<file path="config.mk">
export PLATFORM = asap7
export DESIGN_NAME = u_idu_instqueue
export DESIGN_NICKNAME = d
export VERILOG_FILES = /design/src/rtl/idu_pkg.sv /design/src/rtl/u_idu_instq_compact.sv /design/src/rtl/u_idu_instqueue.sv
export SDC_FILE = /design/constraint.sdc
export NUM_CORES = 1
export LEC_CHECK = 0
export ABC_CLOCK_PERIOD_IN_PS = 565
export BUFFER_PORTS_ARGS = -buffer_cell BUFx2_ASAP7_75t_R
export CAP_MARGIN = 15
export CORE_UTILIZATION = 55
export CORNER = TC
export CTS_CLUSTER_DIAMETER = 40
export DETAILED_ROUTE_END_ITERATION = 8
export HOLD_SLACK_MARGIN = 2.0
export PLACE_DENSITY = 0.76
export REMOVE_ABC_BUFFERS = 1
export SYNTH_ARGS = -nofsm -noshare
export SYNTH_HDL_FRONTEND = slang
export SYNTH_HIERARCHICAL = 1
export SYNTH_MINIMUM_KEEP_SIZE = 0
export SYNTH_SLANG_ARGS = --single-unit
</file>
<file path="constraint.sdc">
# times in ps, capacitances in fF
create_clock -name clk -period 565 [get_ports clk]
set_input_delay 141.25 -clock clk [delete_from_list [all_inputs] [get_ports clk]]
set_output_delay 141.25 -clock clk [all_outputs]
set_load 1 [all_outputs]
</file>
<file path="src/rtl/idu_pkg.sv">
// -----------------------------------------------------------------------------
// idu_pkg
//   Shared definitions for the IDU instruction queue:
//     - default DEPTH / FETCH_W / DISPATCH_W constants
//     - popcount()      : number of set bits in a lane mask
//     - leading_ones()  : length of the unbroken run of ones starting at bit 0
//   Both helpers take a VEC_MAX-bit vector; callers zero-extend their narrower
//   lane masks, so the zero padding never contributes to either result.
// -----------------------------------------------------------------------------
package idu_pkg;

  localparam int unsigned INSTQ_DEPTH_DEF = 8;
  localparam int unsigned FETCH_W_DEF     = 2;
  localparam int unsigned DISPATCH_W_DEF  = 2;

  // Widest lane mask the helpers accept.
  localparam int unsigned VEC_MAX = 32;

  function automatic int unsigned popcount(input logic [VEC_MAX-1:0] v);
    int unsigned n;
    n = 0;
    for (int i = 0; i < VEC_MAX; i++) begin
      n = n + 32'(v[i]);
    end
    return n;
  endfunction

  // Counts consecutive ones from bit 0; everything after the first zero is
  // ignored, so 2'b10 yields 0 and 2'b11 yields 2.
  function automatic int unsigned leading_ones(input logic [VEC_MAX-1:0] v);
    int unsigned n;
    logic        run;
    n   = 0;
    run = 1'b1;
    for (int i = 0; i < VEC_MAX; i++) begin
      run = run & v[i];
      n   = n + 32'(run);
    end
    return n;
  endfunction

endpackage

</file>
<file path="src/rtl/u_idu_instq_compact.sv">
// -----------------------------------------------------------------------------
// u_idu_instq_compact
//   Purely combinational fetch-lane compactor. Each set lane of lane_vld is
//   given a write offset equal to the number of set lanes below it, so the
//   k-th valid instruction lands at wr_ptr+k with no holes in the queue.
//
// Ports
//   lane_vld  in   FETCH_W            per-lane fetch-valid mask (any pattern)
//   lane_en   out  FETCH_W            lane i is written this cycle
//   lane_off  out  FETCH_W x OFF_W    write offset of lane i from wr_ptr
//   push_cnt  out  CNT_W              number of lanes written (popcount)
// -----------------------------------------------------------------------------
module u_idu_instq_compact
  import idu_pkg::*;
#(
  parameter int unsigned FETCH_W = FETCH_W_DEF,
  parameter int unsigned OFF_W   = (FETCH_W > 1) ? $clog2(FETCH_W) : 1,
  parameter int unsigned CNT_W   = $clog2(FETCH_W + 1)
) (
  input  logic [FETCH_W-1:0]            lane_vld,
  output logic [FETCH_W-1:0]            lane_en,
  output logic [FETCH_W-1:0][OFF_W-1:0] lane_off,
  output logic [CNT_W-1:0]              push_cnt
);

  logic [CNT_W-1:0] run;

  assign lane_en  = lane_vld;
  assign push_cnt = CNT_W'(popcount(VEC_MAX'(lane_vld)));

  // NOTE: 'run' is a running sum inside one combinational pass, so it must use
  // blocking assignments and be given a value before the loop reads it.
  always_comb begin
    run      = '0;
    lane_off = '0;
    for (int j = 0; j < FETCH_W; j++) begin
      // Only meaningful for set lanes, where run <= FETCH_W-1 fits in OFF_W.
      lane_off[j] = OFF_W'(run);
      run         = run + CNT_W'(lane_vld[j]);
    end
  end

endmodule

</file>
<file path="src/rtl/u_idu_instqueue.sv">
// -----------------------------------------------------------------------------
// u_idu_instqueue
//   Circular instruction FIFO between the IFU fetch pipe and the IDU
//   dispatcher. Valid fetch lanes are compacted on write, the dispatcher
//   consumes an in-order prefix of the head lanes, and the whole queue is
//   emptied on a BRU redirect or an exception/WFI seen by the dispatcher.
//
// Parameters
//   DEPTH       entry count, power of two, >= max(FETCH_W, DISPATCH_W), >= 2
//   FETCH_W     instructions offered per fetch cycle
//   DISPATCH_W  instructions presented to the dispatcher per cycle
//   INST_W      instruction width (default `INST_WIDTH)
//   PC_W        PC width          (default `PC_WIDTH)
//
// Ports
//   clk, rst_n                        clock, synchronous active-low reset
//   ifu_idu_fetch_vld                 fetch group valid
//   fetch_lane_vld  [FETCH_W]         per-lane valid mask
//   inst_in/pc_in/unalign_pc_in       fetch lanes, lane 0 oldest
//   idu_ifu_instq_full                free entries < FETCH_W
//   instq_occupancy                   valid entry count
//   dispatch_vld    [DISPATCH_W]      dispatcher consumes head lane i
//   bru_flush                         branch redirect flush
//   dispatcher_detect_exceptions_wfi  exception/WFI flush
//   inst_vld/inst_out/pc_out/unalign_pc_out  head lanes, lane 0 oldest;
//                                     data is zero on invalid lanes
//   instq_stall_cnt [32]              only with INSTQ_PERF_CNT_EN: saturating
//                                     count of cycles fetch was held off by full
//
// Build option
//   INSTQ_PERF_CNT_EN  adds the stall counter and its output port.
// -----------------------------------------------------------------------------
`ifndef INST_WIDTH
`define INST_WIDTH 32
`endif
`ifndef PC_WIDTH
`define PC_WIDTH 32
`endif

module u_idu_instqueue
  import idu_pkg::*;
#(
  parameter int unsigned DEPTH      = INSTQ_DEPTH_DEF,
  parameter int unsigned FETCH_W    = FETCH_W_DEF,
  parameter int unsigned DISPATCH_W = DISPATCH_W_DEF,
  parameter int unsigned INST_W     = `INST_WIDTH,
  parameter int unsigned PC_W       = `PC_WIDTH
) (
  input  logic                                 clk,
  input  logic                                 rst_n,
  // fetch side
  input  logic                                 ifu_idu_fetch_vld,
  input  logic [FETCH_W-1:0]                   fetch_lane_vld,
  input  logic [FETCH_W-1:0][INST_W-1:0]       inst_in,
  input  logic [FETCH_W-1:0][PC_W-1:0]         pc_in,
  input  logic [FETCH_W-1:0]                   unalign_pc_in,
  output logic                                 idu_ifu_instq_full,
  output logic [$clog2(DEPTH+1)-1:0]           instq_occupancy,
  // dispatch side
  input  logic [DISPATCH_W-1:0]                dispatch_vld,
  input  logic                                 bru_flush,
  input  logic                                 dispatcher_detect_exceptions_wfi,
`ifdef INSTQ_PERF_CNT_EN
  output logic [31:0]                          instq_stall_cnt,
`endif
  output logic [DISPATCH_W-1:0]                inst_vld,
  output logic [DISPATCH_W-1:0][INST_W-1:0]    inst_out,
  output logic [DISPATCH_W-1:0][PC_W-1:0]      pc_out,
  output logic [DISPATCH_W-1:0]                unalign_pc_out
);

  localparam int unsigned PTR_W = $clog2(DEPTH);
  localparam int unsigned CNT_W = $clog2(DEPTH + 1);
  localparam int unsigned FC_W  = $clog2(FETCH_W + 1);
  localparam int unsigned DC_W  = $clog2(DISPATCH_W + 1);
  localparam int unsigned OFF_W = (FETCH_W > 1) ? $clog2(FETCH_W) : 1;

  typedef struct packed {
    logic [INST_W-1:0] inst;
    logic [PC_W-1:0]   pc;
    logic              unalign;
  } entry_t;

  // ---------------------------------------------------------------------------
  // State
  // ---------------------------------------------------------------------------
  logic [PTR_W-1:0] rd_ptr;
  logic [PTR_W-1:0] wr_ptr;
  logic [CNT_W-1:0] count;
  entry_t           mem [DEPTH];

  // ---------------------------------------------------------------------------
  // Control
  // ---------------------------------------------------------------------------
  logic                            flush;
  logic                            do_push;
  logic [CNT_W-1:0]                free_cnt;
  logic [FETCH_W-1:0]              lane_en;
  logic [FETCH_W-1:0][OFF_W-1:0]   lane_off;
  logic [FC_W-1:0]                 push_cnt;
  logic [FC_W-1:0]                 push_acc;
  logic [DC_W-1:0]                 pop_cnt;

  assign flush    = bru_flush | dispatcher_detect_exceptions_wfi;

  // Full looks at the current count only; room freed by a same-cycle pop is
  // not credited until the next cycle, which keeps full off the dispatch path.
  assign free_cnt           = CNT_W'(DEPTH) - count;
  assign idu_ifu_instq_full = free_cnt < CNT_W'(FETCH_W);
  assign instq_occupancy    = count;

  // A group offered while full is dropped; the IFU holds and re-offers it.
  assign do_push  = ifu_idu_fetch_vld & ~idu_ifu_instq_full & ~flush;
  assign push_acc = do_push ? push_cnt : '0;

  // Only an unbroken prefix of consumed valid lanes leaves the queue.
  assign pop_cnt  = DC_W'(leading_ones(VEC_MAX'(dispatch_vld & inst_vld)));

  u_idu_instq_compact #(
    .FETCH_W (FETCH_W),
    .OFF_W   (OFF_W),
    .CNT_W   (FC_W)
  ) u_compact (
    .lane_vld (fetch_lane_vld),
    .lane_en  (lane_en),
    .lane_off (lane_off),
    .push_cnt (push_cnt)
  );

  // ---------------------------------------------------------------------------
  // Pointers and count. Reset and flush are the same action: an empty queue
  // with both pointers at entry 0; any push or pop that cycle is discarded.
  // ---------------------------------------------------------------------------
  // NOTE: rst_n is tested inside the clocked block only, making it a
  // synchronous reset; it is deliberately absent from the sensitivity list.
  always_ff @(posedge clk) begin
    if (!rst_n || flush) begin
      rd_ptr <= '0;
      wr_ptr <= '0;
      count  <= '0;
    end else begin
      // Pointers are exactly log2(DEPTH) bits, so they wrap modulo DEPTH.
      rd_ptr <= rd_ptr + PTR_W'(pop_cnt);
      wr_ptr <= wr_ptr + PTR_W'(push_acc);
      count  <= count + CNT_W'(push_acc) - CNT_W'(pop_cnt);
    end
  end

  // ---------------------------------------------------------------------------
  // Storage write: compacted lanes land at consecutive entries from wr_ptr.
  // ---------------------------------------------------------------------------
  // NOTE: the entry array has no reset; entries are only observable once
  // count covers them, so clearing them would buy nothing.
  always_ff @(posedge clk) begin
    for (int j = 0; j < FETCH_W; j++) begin
      if (do_push && lane_en[j]) begin
        mem[wr_ptr + PTR_W'(lane_off[j])] <= '{
          inst:    inst_in[j],
          pc:      pc_in[j],
          unalign: unalign_pc_in[j]
        };
      end
    end
  end

  // ---------------------------------------------------------------------------
  // Head lanes: lane i shows entry rd_ptr+i while count > i, zeros otherwise,
  // so stale storage never reaches the dispatcher.
  // ---------------------------------------------------------------------------
  always_comb begin
    inst_vld       = '0;
    inst_out       = '0;
    pc_out         = '0;
    unalign_pc_out = '0;
    for (int i = 0; i < DISPATCH_W; i++) begin
      if (count > CNT_W'(i)) begin
        inst_vld[i]       = 1'b1;
        inst_out[i]       = mem[rd_ptr + PTR_W'(i)].inst;
        pc_out[i]         = mem[rd_ptr + PTR_W'(i)].pc;
        unalign_pc_out[i] = mem[rd_ptr + PTR_W'(i)].unalign;
      end
    end
  end

`ifdef INSTQ_PERF_CNT_EN
  // ---------------------------------------------------------------------------
  // Stall counter: cycles in which fetch offered a group but the queue was
  // full. Survives flushes so it spans a whole run; saturates at all-ones.
  // ---------------------------------------------------------------------------
  always_ff @(posedge clk) begin
    if (!rst_n) begin
      instq_stall_cnt <= '0;
    end else if (ifu_idu_fetch_vld && idu_ifu_instq_full &&
                 (instq_stall_cnt != '1)) begin
      instq_stall_cnt <= instq_stall_cnt + 32'd1;
    end
  end
`endif

endmodule

</file>
<file path="asap7_excerpts/config.mk">
# From asap7/config.mk (excerpt)
# A value set with ?= is a default, which the design's own settings replace.
export DONT_USE_CELLS          = *x1p*_ASAP7* *xp*_ASAP7*
export DONT_USE_CELLS          += SDF* ICG*
export PLACE_DENSITY ?= 0.60
export MIN_ROUTING_LAYER       ?= M2
export MIN_CLK_ROUTING_LAYER   ?= M4
export MAX_ROUTING_LAYER       ?= M7
</file>
<file path="asap7_excerpts/tech.lef">
# From asap7/lef/asap7_tech_1x_201209.lef (excerpt)
LAYER M2
  TYPE ROUTING ;
  DIRECTION HORIZONTAL ;
  WIDTH 0.018 ;
  PITCH 0.045 0.036 ;
END M2
LAYER M3
  TYPE ROUTING ;
  DIRECTION VERTICAL ;
  PITCH 0.036 ;
  WIDTH 0.018 ;
END M3
LAYER M4
  TYPE ROUTING ;
  DIRECTION HORIZONTAL ;
  PITCH 0.048 ;
  WIDTH 0.024 ;
END M4
LAYER M5
  TYPE ROUTING ;
  DIRECTION VERTICAL ;
  PITCH 0.048 ;
  WIDTH 0.024 ;
END M5
LAYER M6
  TYPE ROUTING ;
  DIRECTION HORIZONTAL ;
  PITCH 0.064 ;
  WIDTH 0.032 ;
END M6
LAYER M7
  TYPE ROUTING ;
  DIRECTION VERTICAL ;
  PITCH 0.064 ;
  WIDTH 0.032 ;
  TYPE ROUTING ;
  DIRECTION VERTICAL ;
END M7
# From asap7/lef/asap7sc7p5t_28_R_1x_220121a.lef (excerpt)
SITE asap7sc7p5t
  CLASS CORE ;
  SIZE 0.054 BY 0.270 ;
END asap7sc7p5t
</file>
<file path="asap7_excerpts/setRC.tcl">
# From asap7/setRC.tcl (excerpt)
# Resistance in kohm and capacitance in fF, per um of wire. Final timing uses extracted values instead.
set_layer_rc -layer M2 -resistance 4.62311E-02 -capacitance 1.84542E-01
set_layer_rc -layer M3 -resistance 3.63251E-02 -capacitance 1.53955E-01
set_layer_rc -layer M4 -resistance 2.03083E-02 -capacitance 1.89434E-01
set_layer_rc -layer M5 -resistance 1.93005E-02 -capacitance 1.71593E-01
set_layer_rc -layer M6 -resistance 1.18619E-02 -capacitance 1.76146E-01
set_layer_rc -layer M7 -resistance 1.25311E-02 -capacitance 1.47030E-01
set_wire_rc -signal -resistance 3.23151E-02 -capacitance 1.73323E-01
set_wire_rc -clock -resistance 5.13971E-02 -capacitance 1.44549E-01
</file>
<file path="asap7_excerpts/cells.lib">
/* Parts of the Liberty data used for synthesis and timing (excerpt, values as in the source).
   Cells: for some kinds of gate, the type with the most total area after synthesis of run 1. It
   also covers part of the worst setup path after synthesis of run 1. Some of that path's arcs have
   their delay table, with only the index points near the path's slews and loads. Where several
   tables fit an arc's edges, the slowest sets its delay; tables that set no delay on this path are
   left out. The other tables are samples, cut to their first index points. All files have the units
   and conditions of the first. Everything else is left out. */
/* asap7/lib/NLDM/asap7sc7p5t_INVBUF_RVT_TT_nldm_220122.lib.gz */
library (asap7sc7p5t_INVBUF_RVT_TT_nldm_211120) {
  delay_model : table_lookup;
  capacitive_load_unit (1,ff);
  leakage_power_unit : "1pW";
  time_unit : "1ps";
  voltage_unit : "1V";
  nom_temperature : 25;
  nom_voltage : 0.7;
  operating_conditions (PVT_0P7V_25C) {
    process : 1;
    temperature : 25;
    voltage : 0.7;
  }
  lu_table_template (delay_template_7x7_x1) {
    variable_1 : input_net_transition;
    variable_2 : total_output_net_capacitance;
  }
  cell (INVx1_ASAP7_75t_R) {
    area : 0.04374;
    pin (Y) {
      direction : output;
      function : "!A";
      timing () {
        related_pin : "A";
        timing_sense : negative_unate;
        timing_type : combinational;
        cell_fall (delay_template_7x7_x1) {
          index_1 ("40, 80");
          index_2 ("0.72, 1.44");
          values ( \
            "13.269, 17.8226", \
            "17.3575, 23.7179" \
          );
        }
      }
    }
    pin (A) {
      direction : input;
      capacitance : 0.619928;
    }
  }
}
/* asap7/lib/NLDM/asap7sc7p5t_OA_RVT_TT_nldm_211120.lib.gz */
library (asap7sc7p5t_OA_RVT_TT_nldm_211120) {
  cell (OA211x2_ASAP7_75t_R) {
    area : 0.11664;
    leakage_power () {
      value : 158.446;
    }
    pin (Y) {
      direction : output;
      function : "(A1 * B * C) + (A2 * B * C)";
    }
    pin (A1) {
      direction : input;
      capacitance : 0.488092;
    }
    pin (A2) {
      direction : input;
      capacitance : 0.516908;
    }
    pin (B) {
      direction : input;
      capacitance : 0.393812;
    }
    pin (C) {
      direction : input;
      capacitance : 0.404454;
    }
  }
}
/* asap7/lib/NLDM/asap7sc7p5t_SEQ_RVT_TT_nldm_220123.lib */
library (asap7sc7p5t_SEQ_RVT_TT_nldm_220123) {
  power_lut_template (passive_power_template_7x1) {
    variable_1 : input_transition_time;
  }
  cell (DFFHQNx1_ASAP7_75t_R) {
    area : 0.2916;
    leakage_power () {
      value : 229.737;
    }
    pin (QN) {
      direction : output;
      function : "IQN";
    }
    pin (CLK) {
      direction : input;
      capacitance : 0.474736;
      internal_power () {
        when : "(!D * !QN)";
        fall_power (passive_power_template_7x1) {
          index_1 ("5, 10, 20");
          values ( \
            "0.573837, 0.570405, 0.564506" \
          );
        }
      }
    }
    pin (D) {
      direction : input;
      capacitance : 0.558822;
    }
    ff (IQN,IQNN) {
      clocked_on : "CLK";
      next_state : "!D";
    }
  }
}
/* asap7/lib/NLDM/asap7sc7p5t_SIMPLE_RVT_TT_nldm_211120.lib.gz */
library (asap7sc7p5t_SIMPLE_RVT_TT_nldm_211120) {
  lu_table_template (delay_template_7x7_x1) {
    variable_1 : input_net_transition;
    variable_2 : total_output_net_capacitance;
  }
  power_lut_template (power_template_7x7_x1) {
    variable_1 : input_transition_time;
    variable_2 : total_output_net_capacitance;
  }
  cell (AND4x1_ASAP7_75t_R) {
    area : 0.10206;
    pin (Y) {
      direction : output;
      function : "(A * B * C * D)";
      timing () {
        related_pin : "D";
        timing_sense : positive_unate;
        timing_type : combinational;
        cell_rise (delay_template_7x7_x1) {
          index_1 ("20, 40, 80");
          index_2 ("2.88, 5.76, 11.52");
          values ( \
            "43.1849, 55.4628, 78.6047", \
            "45.865, 58.1706, 81.3226", \
            "50.0161, 62.5208, 85.8363" \
          );
        }
      }
    }
    pin (A) {
      direction : input;
      capacitance : 0.59462;
    }
    pin (B) {
      direction : input;
      capacitance : 0.552521;
    }
    pin (C) {
      direction : input;
      capacitance : 0.549304;
    }
    pin (D) {
      direction : input;
      capacitance : 0.567779;
    }
  }
  cell (FAx1_ASAP7_75t_R) {
    area : 0.20412;
    pin (CON) {
      direction : output;
      function : "(!A * !B) + (!A * !CI) + (!B * !CI)";
      timing () {
        related_pin : "A";
        timing_sense : negative_unate;
        timing_type : combinational;
        when : "(B * !CI)";
        cell_rise (delay_template_7x7_x1) {
          index_1 ("5, 10, 20");
          index_2 ("1.44, 2.88");
          values ( \
            "25.1288, 36.4655", \
            "26.8016, 38.1244", \
            "29.6903, 41.0582" \
          );
        }
      }
    }
    pin (SN) {
      direction : output;
      function : "(A * B * !CI) + (A * !B * CI) + (!A * B * CI) + (!A * !B * !CI)";
    }
    pin (A) {
      direction : input;
      capacitance : 1.82696;
    }
    pin (B) {
      direction : input;
      capacitance : 1.99671;
    }
    pin (CI) {
      direction : input;
      capacitance : 1.49446;
    }
  }
  cell (NAND2x1_ASAP7_75t_R) {
    area : 0.08748;
    pin (Y) {
      direction : output;
      function : "(!A) + (!B)";
      timing () {
        related_pin : "B";
        timing_sense : negative_unate;
        timing_type : combinational;
        cell_rise (delay_template_7x7_x1) {
          index_1 ("10, 20");
          index_2 ("0.72, 1.44");
          values ( \
            "10.162, 13.1686", \
            "13.3084, 16.7799" \
          );
        }
      }
    }
    pin (A) {
      direction : input;
      capacitance : 0.990183;
    }
    pin (B) {
      direction : input;
      capacitance : 0.990331;
    }
  }
  cell (OR2x2_ASAP7_75t_R) {
    area : 0.08748;
    pin (Y) {
      direction : output;
      function : "(A) + (B)";
      timing () {
        related_pin : "B";
        timing_sense : positive_unate;
        timing_type : combinational;
        cell_fall (delay_template_7x7_x1) {
          index_1 ("10, 20");
          index_2 ("1.44, 2.88");
          values ( \
            "24.0987, 27.5225", \
            "27.3217, 30.7461" \
          );
        }
      }
    }
    pin (A) {
      direction : input;
      capacitance : 0.506717;
    }
    pin (B) {
      direction : input;
      capacitance : 0.520764;
    }
  }
  cell (OR3x1_ASAP7_75t_R) {
    area : 0.08748;
    leakage_power () {
      value : 98.7865;
    }
    pin (Y) {
      direction : output;
      function : "(A) + (B) + (C)";
      internal_power () {
        related_pin : "C";
        rise_power (power_template_7x7_x1) {
          index_1 ("5, 10");
          index_2 ("0.72, 1.44, 2.88");
          values ( \
            "0.0965984, 0.10064, 0.104127", \
            "0.0930368, 0.0970033, 0.101123" \
          );
        }
      }
    }
    pin (A) {
      direction : input;
      capacitance : 0.591509;
    }
    pin (B) {
      direction : input;
      capacitance : 0.553062;
    }
    pin (C) {
      direction : input;
      capacitance : 0.553348;
    }
  }
}
</file>
The excerpt's cells in the synthesized netlist of run 1
- cells by type (cell type ; count ; area (um^2)):
    DFFHQNx1 ; 530 ; 154.548
    OR3x1 ; 565 ; 49.426
    OA211x2 ; 374 ; 43.623
    INVx1 ; 394 ; 17.234
    NAND2x1 ; 126 ; 11.022
    OR2x2 ; 30 ; 2.624
    AND4x1 ; 5 ; 0.510
    FAx1 ; 2 ; 0.408
    types not in the excerpt (38) ; 2161 ; 220.683
    total ; 4187 ; 500.079

Cell delays on the worst setup path before layout of run 1
No wires, ideal clock.
- path type: input to register
- input arrival: 141.2 ps
- arc by arc (cell type ; timing arc ; edges ; input transition (ps) ; load (fF) ; cell delay (ps) ; output arrival (ps)):
    NOR2x1 ; A -> Y ; fall -> rise ; 0.0 ; 3.70 ; 19.6 ; 160.9
    AND2x2 ; B -> Y ; rise -> rise ; 35.9 ; 4.70 ; 35.8 ; 196.7
    AND4x1 ; D -> Y ; rise -> rise ; 26.1 ; 3.40 ; 46.2 ; 242.9
    XNOR2x2 ; A -> Y ; rise -> fall ; 37.3 ; 1.36 ; 42.4 ; 285.2
    OR2x2 ; B -> Y ; fall -> fall ; 11.8 ; 1.83 ; 25.6 ; 310.8
    FAx1 ; A -> CON ; fall -> rise ; 13.0 ; 2.68 ; 37.4 ; 348.3
    INVx1 ; A -> Y ; rise -> fall ; 65.7 ; 1.08 ; 18.8 ; 367.1
    OR4x1 ; C -> Y ; fall -> fall ; 21.4 ; 0.57 ; 38.5 ; 405.5
    AO21x1 ; A2 -> Y ; fall -> fall ; 13.5 ; 0.99 ; 22.5 ; 428.0
    NAND2x1 ; B -> Y ; fall -> rise ; 11.9 ; 0.56 ; 10.1 ; 438.1
- arrival time: 438.1 ps
- data required time: 544.3 ps
- path slack: 106.3 ps

==> impl_metrics.env, run 1 <==
export IMPL_status="finished, violations left"
export IMPL_violations="max-slew violations, negative setup slack"
export IMPL_synthFlopType="DFFHQNx1"
export IMPL_io_buffer_count=275
export IMPL_powerDensity_mw_per_mm2=5220
export IMPL_finalHoldViolations=0
export IMPL_rows=111
export IMPL_fillCellCount=4865
export IMPL_cts_sinks=530
export IMPL_reg2regPathDepth=7
export IMPL_cp_start_kind="flop"
export IMPL_endpoint="pc_out[6]"
export IMPL_synth_async_reset_ratio_pct=0
export IMPL_synthDistinctLibCells=46
export IMPL_m3_length_microns=7830
export IMPL_clockBufferDepth=3
export IMPL_drtIter0Drc=1342
export IMPL_nets=4372
export IMPL_setup_ws_ps=-70.1
export IMPL_start_util_pct=55.5
export IMPL_num_antenna_cells=0
export IMPL_post_route_period_util_pct=112
export IMPL_fmax_mhz=1570
export IMPL_grt_pass1_wl_microns=23100
export IMPL_critPathKind="flop to output port"
export IMPL_remaining_drc_errors=0
export IMPL_timing_rr_end="mem[7][12]"
export IMPL_skew_ps=11.7
export IMPL_wl_m4_microns=3430
export IMPL_fin_setup_tns_ps=-1007
export IMPL_worst_pin_slew_ps=326
export IMPL_cp_end_kind="output port"
export IMPL_area_growth_pct=7.31
export IMPL_grtUsagem3_pct=36.5
export IMPL_wirelength_microns=16800
export IMPL_viasPerCell=9.89
export IMPL_grt_pass1_vias=37424
export IMPL_avgSynthCellArea_sq_um=0.119
export IMPL_synthMostInstantiatedCell="OR3x1"
export IMPL_synthTopCellsByCount="OR3x1 (565), DFFHQNx1 (530), AO21x1 (498), INVx1 (394), OA211x2 (374)"
export IMPL_dpl_hpwl_microns=9050
export IMPL_setup_viol=62
export IMPL_synth_top_area_cell="DFFHQNx1"
export IMPL_clk_pin_slew_ps=19
export IMPL_ys_seq_area_share_pct=30.9
export IMPL_vdd_drop_max_mv=3.29
export IMPL_fin_util_pct=59.5
export IMPL_drv_cap=0
export IMPL_cp_arrival_ps=494
export IMPL_grt_usage_pct=18.1
export IMPL_slew_violations=10
export IMPL_core_area_sq_um=901
export IMPL_tritoncts="built"
export IMPL_p_leak_nw=613
export IMPL_ys_ff_latch=530
export IMPL_fin_total_pwr_mw=2.80
export IMPL_min_period_ps=635
export IMPL_crit_required_ps=424
export IMPL_drtPass1Iterations=4
export IMPL_netlist_area_sq_um=500
export IMPL_synth_cells=4187
export IMPL_hold_buffers=0
export IMPL_grt_use_m2_pct=41.6
export IMPL_die_w_microns=32.2
export IMPL_clock_latency_ps=106
export IMPL_root_buffer="BUFx8"
export IMPL_m4_usage_pct=6.60
export IMPL_slew_headroom_pct=-1.89
export IMPL_cts_buffers=31
export IMPL_dieArea_sq_mm=0.00103
export IMPL_cts_max_level=1
export IMPL_yosys_top_cells_area="DFFHQNx1 (31%), OR3x1 (9.9%), OA211x2 (8.7%)"
export IMPL_wl_m2_microns=4900
export IMPL_drive_gt1_share_pct=35.2
export IMPL_hp_class="input pin to flop"
export IMPL_dr_total_vias=44840
export IMPL_yosysWarningCount=33
export IMPL_grt_ovfl_total=0
export IMPL_crit_path_start="rd_ptr[2]"
export IMPL_die_h_microns=32.2
export IMPL_cp_max_fo=124
export IMPL_rsz0062_at_grt="true"
export IMPL_yosysTopAreaCellShare_pct=30.9
export IMPL_io_pins=276
export IMPL_gp_congestion=0.597
export IMPL_grt_start_max_net_pins=125
export IMPL_r2r_start="wr_ptr[0]"
export IMPL_r2r_slack_ps=75
export IMPL_ant_nets=0
export IMPL_wl_per_cell_microns=3.70
export IMPL_grt_busiest_layer="M2"
[stage by stage]
step | worst slack [ps] | std cells | hold slack, ps | cell area [sq um]
CTS | -3.91 | 4500 | 50.8 | 527
global placement | 34.1 | 4400 | 76.0 | 504
global route | -58.6 | 4532 | 49.2 | 537
floorplan | -2213 | 3743 | 75.3 | 463
finish | -70.1 | 4532 | 54.0 | 537
detailed placement | 41.2 | 4400 | 76.2 | 504
[flip-flops by register name, summed over array words and instances (netlist names)]
| signal | cells |
|---|---|
| mem | 520 |
| instq_occupancy | 4 |
| rd_ptr | 3 |
| wr_ptr | 3 |
[worst min path at each step]
stage,startpoint,to,slack (ps),cells past startpoint
floorplan,mem[7][12],mem[7][12],75,2
global placement,mem[5][52],mem[5][52],76,2
detailed placement,mem[1][19],mem[1][19],76,2
CTS,rst_n,instq_occupancy[1],51,2
global route,rst_n,wr_ptr[2],49,2
finish,rst_n,instq_occupancy[1],54,2
[cells by family (layout without fill, tap and decap cells)]
| kind of cell | Yosys count | after routing | synth area share (%) |
|---|---|---|---|
| other | 1 | 1 | 0.00875 |
| flip-flops | 530 | 530 | 30.9 |
| AND/OR/NAND/NOR | 1273 | 1276 | 22.5 |
| AO/OA/AOI/OAI | 1525 | 1525 | 35.2 |
| XOR/XNOR | 13 | 13 | 0.420 |
| adder cells (fa/ha/maj) | 2 | 2 | 0.0816 |
| buffers and inverters | 843 | 907 | 10.9 |
[final cells by class]
type | count | area (sq um) | area share [%]
clock buffer | 48 | 12.5 | 2.33
timing repair buffer | 452 | 48.9 | 9.12
clock inverter | 8 | 1.09 | 0.204
tap | 278 | 8.11 | 1.51
sequential | 530 | 155 | 28.8
tie | 1 | 0.0437 | 0.00815
multi-input combinational | 2816 | 294 | 54.7
inverter | 399 | 17.8 | 3.31
[worst max-delay path, cell delays in order (launching register included)]
cell and delay [ps]:
DFFHQNx3 81, BUFx10 40, OA211x2 112, INVx1 11
AND3x1 28, BUFx2 21
[power by group]
group / switching, mW / leakage (nW) / internal [mW]
logic: 0.221 / 476 / 0.350
registers: 0.0707 / 117 / 1.26
clock network: 0.431 / 20.4 / 0.470
total: 0.723 / 613 / 2.08
[timing repair]
| item | in CTS | in global routing |
|---|---|---|
| pin swaps | 17 | 66 |
| gates resized for setup | 115 | 142 |
| setup buffers | 26 | 24 |
| endpoints found under the hold margin | 0 | 0 |
| gates cloned | 18 | 11 |
| endpoints found under the setup margin | 130 | 125 |
[layer usage]
metal,vias up,share of wire [%]
M5,8,3.5
M3,5393,47
M1,15138,-
M2,23732,29
M6,2,0.054
M7,-,0.030
M4,567,20
[cells in the final DEF, fill, tap and decap left out, types with 5 or more instances in the layout]
cell type and instances:
AND2x2 118, AND2x4 22, AND2x6 6, AND3x1 143, AND4x1 5, AO21x1 497
AO221x1 100, AO222x2 9, AO22x1 10, AO32x1 16, AOI21x1 9, AOI221x1 5
AOI22x1 13, BUFx10 15, BUFx12f 24, BUFx16f 40, BUFx2 228, BUFx24 5
BUFx3 117, BUFx4f 10, BUFx6f 54, BUFx8 6, DFFHQNx1 527, INVx1 389
INVx2 7, NAND2x1 123, NOR2x1 241, OA211x2 374, OA21x2 131, OA222x2 38
OA22x2 218, OAI21x1 59, OAI22x1 42, OR2x2 28, OR3x1 565, OR4x1 6
XNOR2x2 10
No activity file was read; power rests on OpenSTA's default activity.
==> run 2: changes to the inputs <==
--- a/config.mk
+++ b/config.mk
@@ -8,6 +8,7 @@
 export ABC_CLOCK_PERIOD_IN_PS = 565
 export BUFFER_PORTS_ARGS = -buffer_cell BUFx2_ASAP7_75t_R
 export CAP_MARGIN = 15
+export CORE_ASPECT_RATIO = 0.9
 export CORE_UTILIZATION = 55
 export CORNER = TC
 export CTS_CLUSTER_DIAMETER = 40
==> run 2 against run 1 <==
The flow finishes with violations (negative setup slack). Via count up 0.90%. Maximum frequency up 2.6%. Design area down 0.45%. Critical path depth unchanged. Global-route usage down 0.13 points. Final cell count down 0.26%. Power about the same. Sequential share of layout area up 0.13 points. Routed wire length up 2.1%.
==> impl_metrics.env, run 2 (synthesized netlist as in run 1, its figures left out) <==
export IMPL_status="finished, violations left"
export IMPL_violations="negative setup slack"
export IMPL_rsz0062_at_grt="true"
export IMPL_io_buffer_count=275
export IMPL_dpl_hpwl_microns=9190
export IMPL_crit_required_ps=424
export IMPL_die_w_microns=33.8
export IMPL_worst_pin_slew_ps=268
export IMPL_core_area_sq_um=900
export IMPL_cp_end_kind="output port"
export IMPL_drtIter0Drc=1388
export IMPL_vdd_drop_max_mv=2.89
export IMPL_drtPass1Iterations=5
export IMPL_hold_path_startpoint="rst_n"
export IMPL_wirelength_microns=17100
export IMPL_drive_gt1_share_pct=35.2
export IMPL_post_route_period_util_pct=110
export IMPL_setup_viol=58
export IMPL_critPathKind="flop to output port"
export IMPL_cp_start_kind="flop"
export IMPL_grt_usage_pct=18.0
export IMPL_slew_violations=0
export IMPL_ant_nets=0
export IMPL_tritoncts="built"
export IMPL_area_growth_pct=6.83
export IMPL_cpPeakStageDelay_ps=105
export IMPL_fin_area_sq_um=534
export IMPL_most_common_layout_cells="OR3x1 (565), DFFHQNx1 (526), AO21x1 (498), INVx1 (391), OA211x2 (374)"
export IMPL_cts_buffers=30
export IMPL_io_pins=276
export IMPL_crit_buf_inv=2
export IMPL_fmax_mhz=1620
export IMPL_grt_pass1_wl_microns=23000
export IMPL_rows=105
export IMPL_nets=4375
export IMPL_place_area_sq_um=505
export IMPL_finalHoldViolations=0
export IMPL_wl_per_cell_microns=3.79
export IMPL_powerDensity_mw_per_mm2=5240
export IMPL_largest_reg_flops=520
export IMPL_clockBufferDepth=3
export IMPL_crit_path_start="instq_occupancy[2]"
export IMPL_pre_cts_slack_ps=39.1
export IMPL_num_antenna_cells=0
export IMPL_remaining_drc_errors=0
export IMPL_p_leak_nw=605
export IMPL_dr_total_vias=45244
export IMPL_gp_congestion=0.599
export IMPL_start_util_pct=55.6
export IMPL_cp_top_family="compound AO/OA/AOI/OAI gates"
export IMPL_r2r_start="instq_occupancy[3]"
export IMPL_drv_cap=0
export IMPL_cp_max_fo=68
export IMPL_grt_pass1_vias=36982
export IMPL_viasPerCell=10.0
export IMPL_cts_max_level=1
export IMPL_clock_latency_ps=106
export IMPL_grt_start_max_net_pins=129
export IMPL_root_buffer="BUFx8"
export IMPL_grt_ovfl_total=0
export IMPL_clk_pin_slew_ps=18
export IMPL_slew_headroom_pct=16.2
export IMPL_final_common_cell="OR3x1"
export IMPL_cp_arrival_ps=478
export IMPL_dieArea_sq_mm=0.00103
export IMPL_critPathSlowestCell="OA211x2"
export IMPL_fillCellCount=4833
export IMPL_setup_ws_ps=-54.0
export IMPL_fin_total_pwr_mw=2.80
export IMPL_min_period_ps=619
export IMPL_cts_sinks=530
export IMPL_path_cells="AND3x1 > NAND2x1 > BUFx10 > OA211x2 > BUFx3"
export IMPL_die_h_microns=30.6
export IMPL_hp_class="input pin to flop"
export IMPL_skew_ps=11.4
run 2: cell types whose count changed in the layout (fill, tap and decap cells not counted), moves of 7 or more:
cell and delta:
BUFx12f -12, BUFx8 +7, BUFx2 +30, BUFx3 -23, BUFx6f +8
run 2: worst paths after layout:
kind                   endpoint  slack, ps  cells past startpoint
max                inst_out[22]        -54                      5
min          instq_occupancy[1]         55                      2
max reg2reg          mem[2][23]        107                      8
min reg2reg          mem[1][18]         77                      2
run 2: power by group:
group          switching (mW)  internal [mW]  leakage (nW)  total [mW]
registers              0.0714           1.26           117        1.33
logic                   0.221          0.348           468       0.569
clock network           0.423          0.477          20.3       0.901
total                   0.716           2.08           605        2.80
run 2: stage by stage:
| stage | hold slack [ps] | TNS [ps] | std cells | utilization (%) |
|---|---|---|---|---|
| finish | 54.8 | -697 | 4520 | 59.3 |
| floorplan | 75.3 | -267622 | 3743 | - |
| global route | 47.3 | -821 | 4520 | 59.3 |
| detailed placement | 76.1 | 0 | 4392 | 56.1 |
| global placement | 75.8 | 0 | 4392 | 56.1 |
| CTS | 48.5 | -46.6 | 4462 | 58.1 |
run 2: timing repair:
action,4_1_cts,5_1_grt
endpoints found under the setup margin,121,119
pin swaps,11,43
hold buffers,0,0
hold endpoints to repair,0,0
setup buffers,11,35
gates resized for setup,71,121
cloned,4,24
run 2: cell type report:
type	instances	area [sq um]	share of cell area, %
tap	263	7.67	1.44
timing repair buffer	455	47.3	8.85
multi-input combinational	2815	293	54.8
inverter	399	17.7	3.31
clock inverter	4	0.860	0.161
timing repair inverter	2	0.175	0.0327
tie	1	0.0437	0.00819
sequential	530	155	28.9
clock buffer	51	12.8	2.40
run 2: layer usage:
layer / vias to the layer above / global-route usage [%] / routed length, microns
M7: - / 0 / 0
M6: 0 / 0 / 12
M5: 14 / 3.11 / 519
M4: 561 / 7.65 / 3730
M3: 5625 / 35.1 / 7820
M2: 23899 / 42.3 / 5050
M1: 15145 / - / -
==> run 3: changes to the inputs <==
--- a/config.mk
+++ b/config.mk
@@ -16,6 +16,7 @@
 export HOLD_SLACK_MARGIN = 2.0
 export PLACE_DENSITY = 0.76
 export REMOVE_ABC_BUFFERS = 1
+export SKIP_LAST_GASP = 1
 export SYNTH_ARGS = -nofsm -noshare
 export SYNTH_HDL_FRONTEND = slang
 export SYNTH_HIERARCHICAL = 1
==> run 3 against run 2 <==
Sequential share of layout area down 0.13 points. Worst setup slack better by 7.5 ps. Sequential power about the same. The run still ends with negative setup slack unresolved. Largest power group unchanged. Global-route usage about the same. Maximum frequency up 1.2%. Critical path type unchanged. Highest routed layer unchanged. Core utilization up 0.26 points. First-iteration DRC count up 6.1%. Clock skew up 1.0 ps.
==> impl_metrics.env, run 3 (synthesized netlist as in run 1, its figures left out) <==
export IMPL_skew_ps=12.4
export IMPL_most_common_layout_cells="OR3x1 (565), DFFHQNx1 (526), AO21x1 (498), INVx1 (391), OA211x2 (374)"
export IMPL_cp_arrival_ps=470
export IMPL_root_buffer="BUFx8"
export IMPL_fin_area_sq_um=537
export IMPL_cts_buffers=30
export IMPL_grt_start_max_net_pins=129
export IMPL_hold_path_startpoint="rst_n"
export IMPL_grt_pass1_wl_microns=23000
export IMPL_crit_path_start="instq_occupancy[3]"
export IMPL_dieArea_sq_mm=0.00103
export IMPL_dr_total_vias=45449
export IMPL_cp_end_kind="output port"
export IMPL_slew_headroom_pct=12.0
export IMPL_io_pins=276
export IMPL_pre_cts_slack_ps=39.1
export IMPL_cts_sinks=530
export IMPL_tritoncts="built"
export IMPL_reg2regPathDepth=7
export IMPL_powerDensity_mw_per_mm2=5220
export IMPL_critPathKind="flop to output port"
export IMPL_drive_gt1_share_pct=35.3
export IMPL_status="finished, violations left"
export IMPL_wirelength_microns=17200
export IMPL_die_h_microns=30.6
export IMPL_violations="negative setup slack"
export IMPL_endpoint="inst_out[22]"
export IMPL_start_util_pct=55.6
export IMPL_setup_viol=48
export IMPL_fin_total_pwr_mw=2.80
export IMPL_hp_class="input pin to flop"
export IMPL_cp_start_kind="flop"
export IMPL_finalNonFillerCells=4528
export IMPL_grt_pass1_vias=36986
export IMPL_grt_ovfl_total=0
export IMPL_dpl_hpwl_microns=9190
export IMPL_p_leak_nw=612
export IMPL_rows=105
export IMPL_drtIter0Drc=1473
export IMPL_post_route_period_util_pct=108
export IMPL_drv_cap=0
export IMPL_nets=4383
export IMPL_m3_length_microns=7880
export IMPL_drtPass1Iterations=4
export IMPL_wl_m4_microns=3730
export IMPL_min_period_ps=611
export IMPL_fin_util_pct=59.6
export IMPL_vdd_drop_max_mv=2.90
export IMPL_fmax_mhz=1640
export IMPL_timing_rr_end="mem[7][55]"
export IMPL_final_common_cell="OR3x1"
export IMPL_wl_per_cell_microns=3.80
export IMPL_rsz0062_at_grt="true"
export IMPL_wl_m2_microns=5080
export IMPL_clk_pin_slew_ps=19
export IMPL_remaining_drc_errors=0
export IMPL_place_area_sq_um=505
export IMPL_worst_pin_slew_ps=282
export IMPL_largest_reg_flops=520
export IMPL_core_area_sq_um=900
export IMPL_r2r_slack_ps=114
export IMPL_slew_violations=0
export IMPL_finalHoldViolations=0
export IMPL_num_antenna_cells=0
export IMPL_crit_required_ps=424
export IMPL_clock_latency_ps=107
export IMPL_grt_usage_pct=18.0
export IMPL_placed_cells_incl_taps=4392
export IMPL_setup_ws_ps=-46.5
export IMPL_r2r_start="instq_occupancy[2]"
export IMPL_viasPerCell=10.0
export IMPL_fillCellCount=4786
export IMPL_ant_nets=0
export IMPL_cp_max_fo=68
export IMPL_hold_buffers=0
export IMPL_cts_max_level=1
export IMPL_area_growth_pct=7.31
export IMPL_clockBufferDepth=3
export IMPL_io_buffer_count=275
export IMPL_die_w_microns=33.8
export IMPL_gp_congestion=0.599
[run 3: how the worst min path moves through the flow]
stage                                    end  slack [ps]  depth (start not counted)
final                     instq_occupancy[1]          53                          2
after global routing      instq_occupancy[1]          47                          2
after CTS                 instq_occupancy[1]          49                          2
after detailed placement          mem[1][14]          76                          2
after global placement             mem[1][8]          76                          2
after floorplan                   mem[7][12]          75                          2
[run 3: area by class of cell]
class                      count  area (sq um)  area share (%)
timing repair buffer         463          49.5            9.22
tie                            1        0.0437         0.00815
tap                          263          7.67            1.43
clock buffer                  51          12.8            2.39
clock inverter                 4         0.860           0.160
inverter                     399          17.8            3.31
sequential                   530           155            28.8
timing repair inverter         2         0.175          0.0326
multi-input combinational   2815           293            54.6
[run 3: where the power goes]
group	internal (mW)	total (mW)	switching, mW
Clock	0.477	0.900	0.422
Combinational	0.349	0.571	0.222
Sequential	1.26	1.33	0.0715
Total	2.08	2.80	0.716
[run 3: routing by layer]
layer / global-route usage [%] / part of all wire [%]
M7: 0 / 0
M6: 0 / 0.12
M5: 3.11 / 3.0
M4: 7.65 / 22
M3: 35.1 / 46
M2: 42.3 / 30
[run 3: repair_timing]
item	4_1_cts	5_1_grt
resized for setup	66	134
gates cloned	4	26
pin swaps	8	49
setup buffers	11	42
endpoints found under the setup margin	121	119
[run 3: critical path, stage by stage (launching register included)]
cell and delay (ps):
DFFHQNx1 70, AND3x1 44, NAND2x1 17, BUFx8 36, OA211x2 98, BUFx3 22
[run 3: stage by stage]
step | TNS, ps | hold WS, ps
after floorplan | -267622 | 75.3
final | -561 | 53.2
after CTS | -60.9 | 48.5
after global routing | -1051 | 47.2
after global placement | 0 | 75.8
after detailed placement | 0 | 76.1
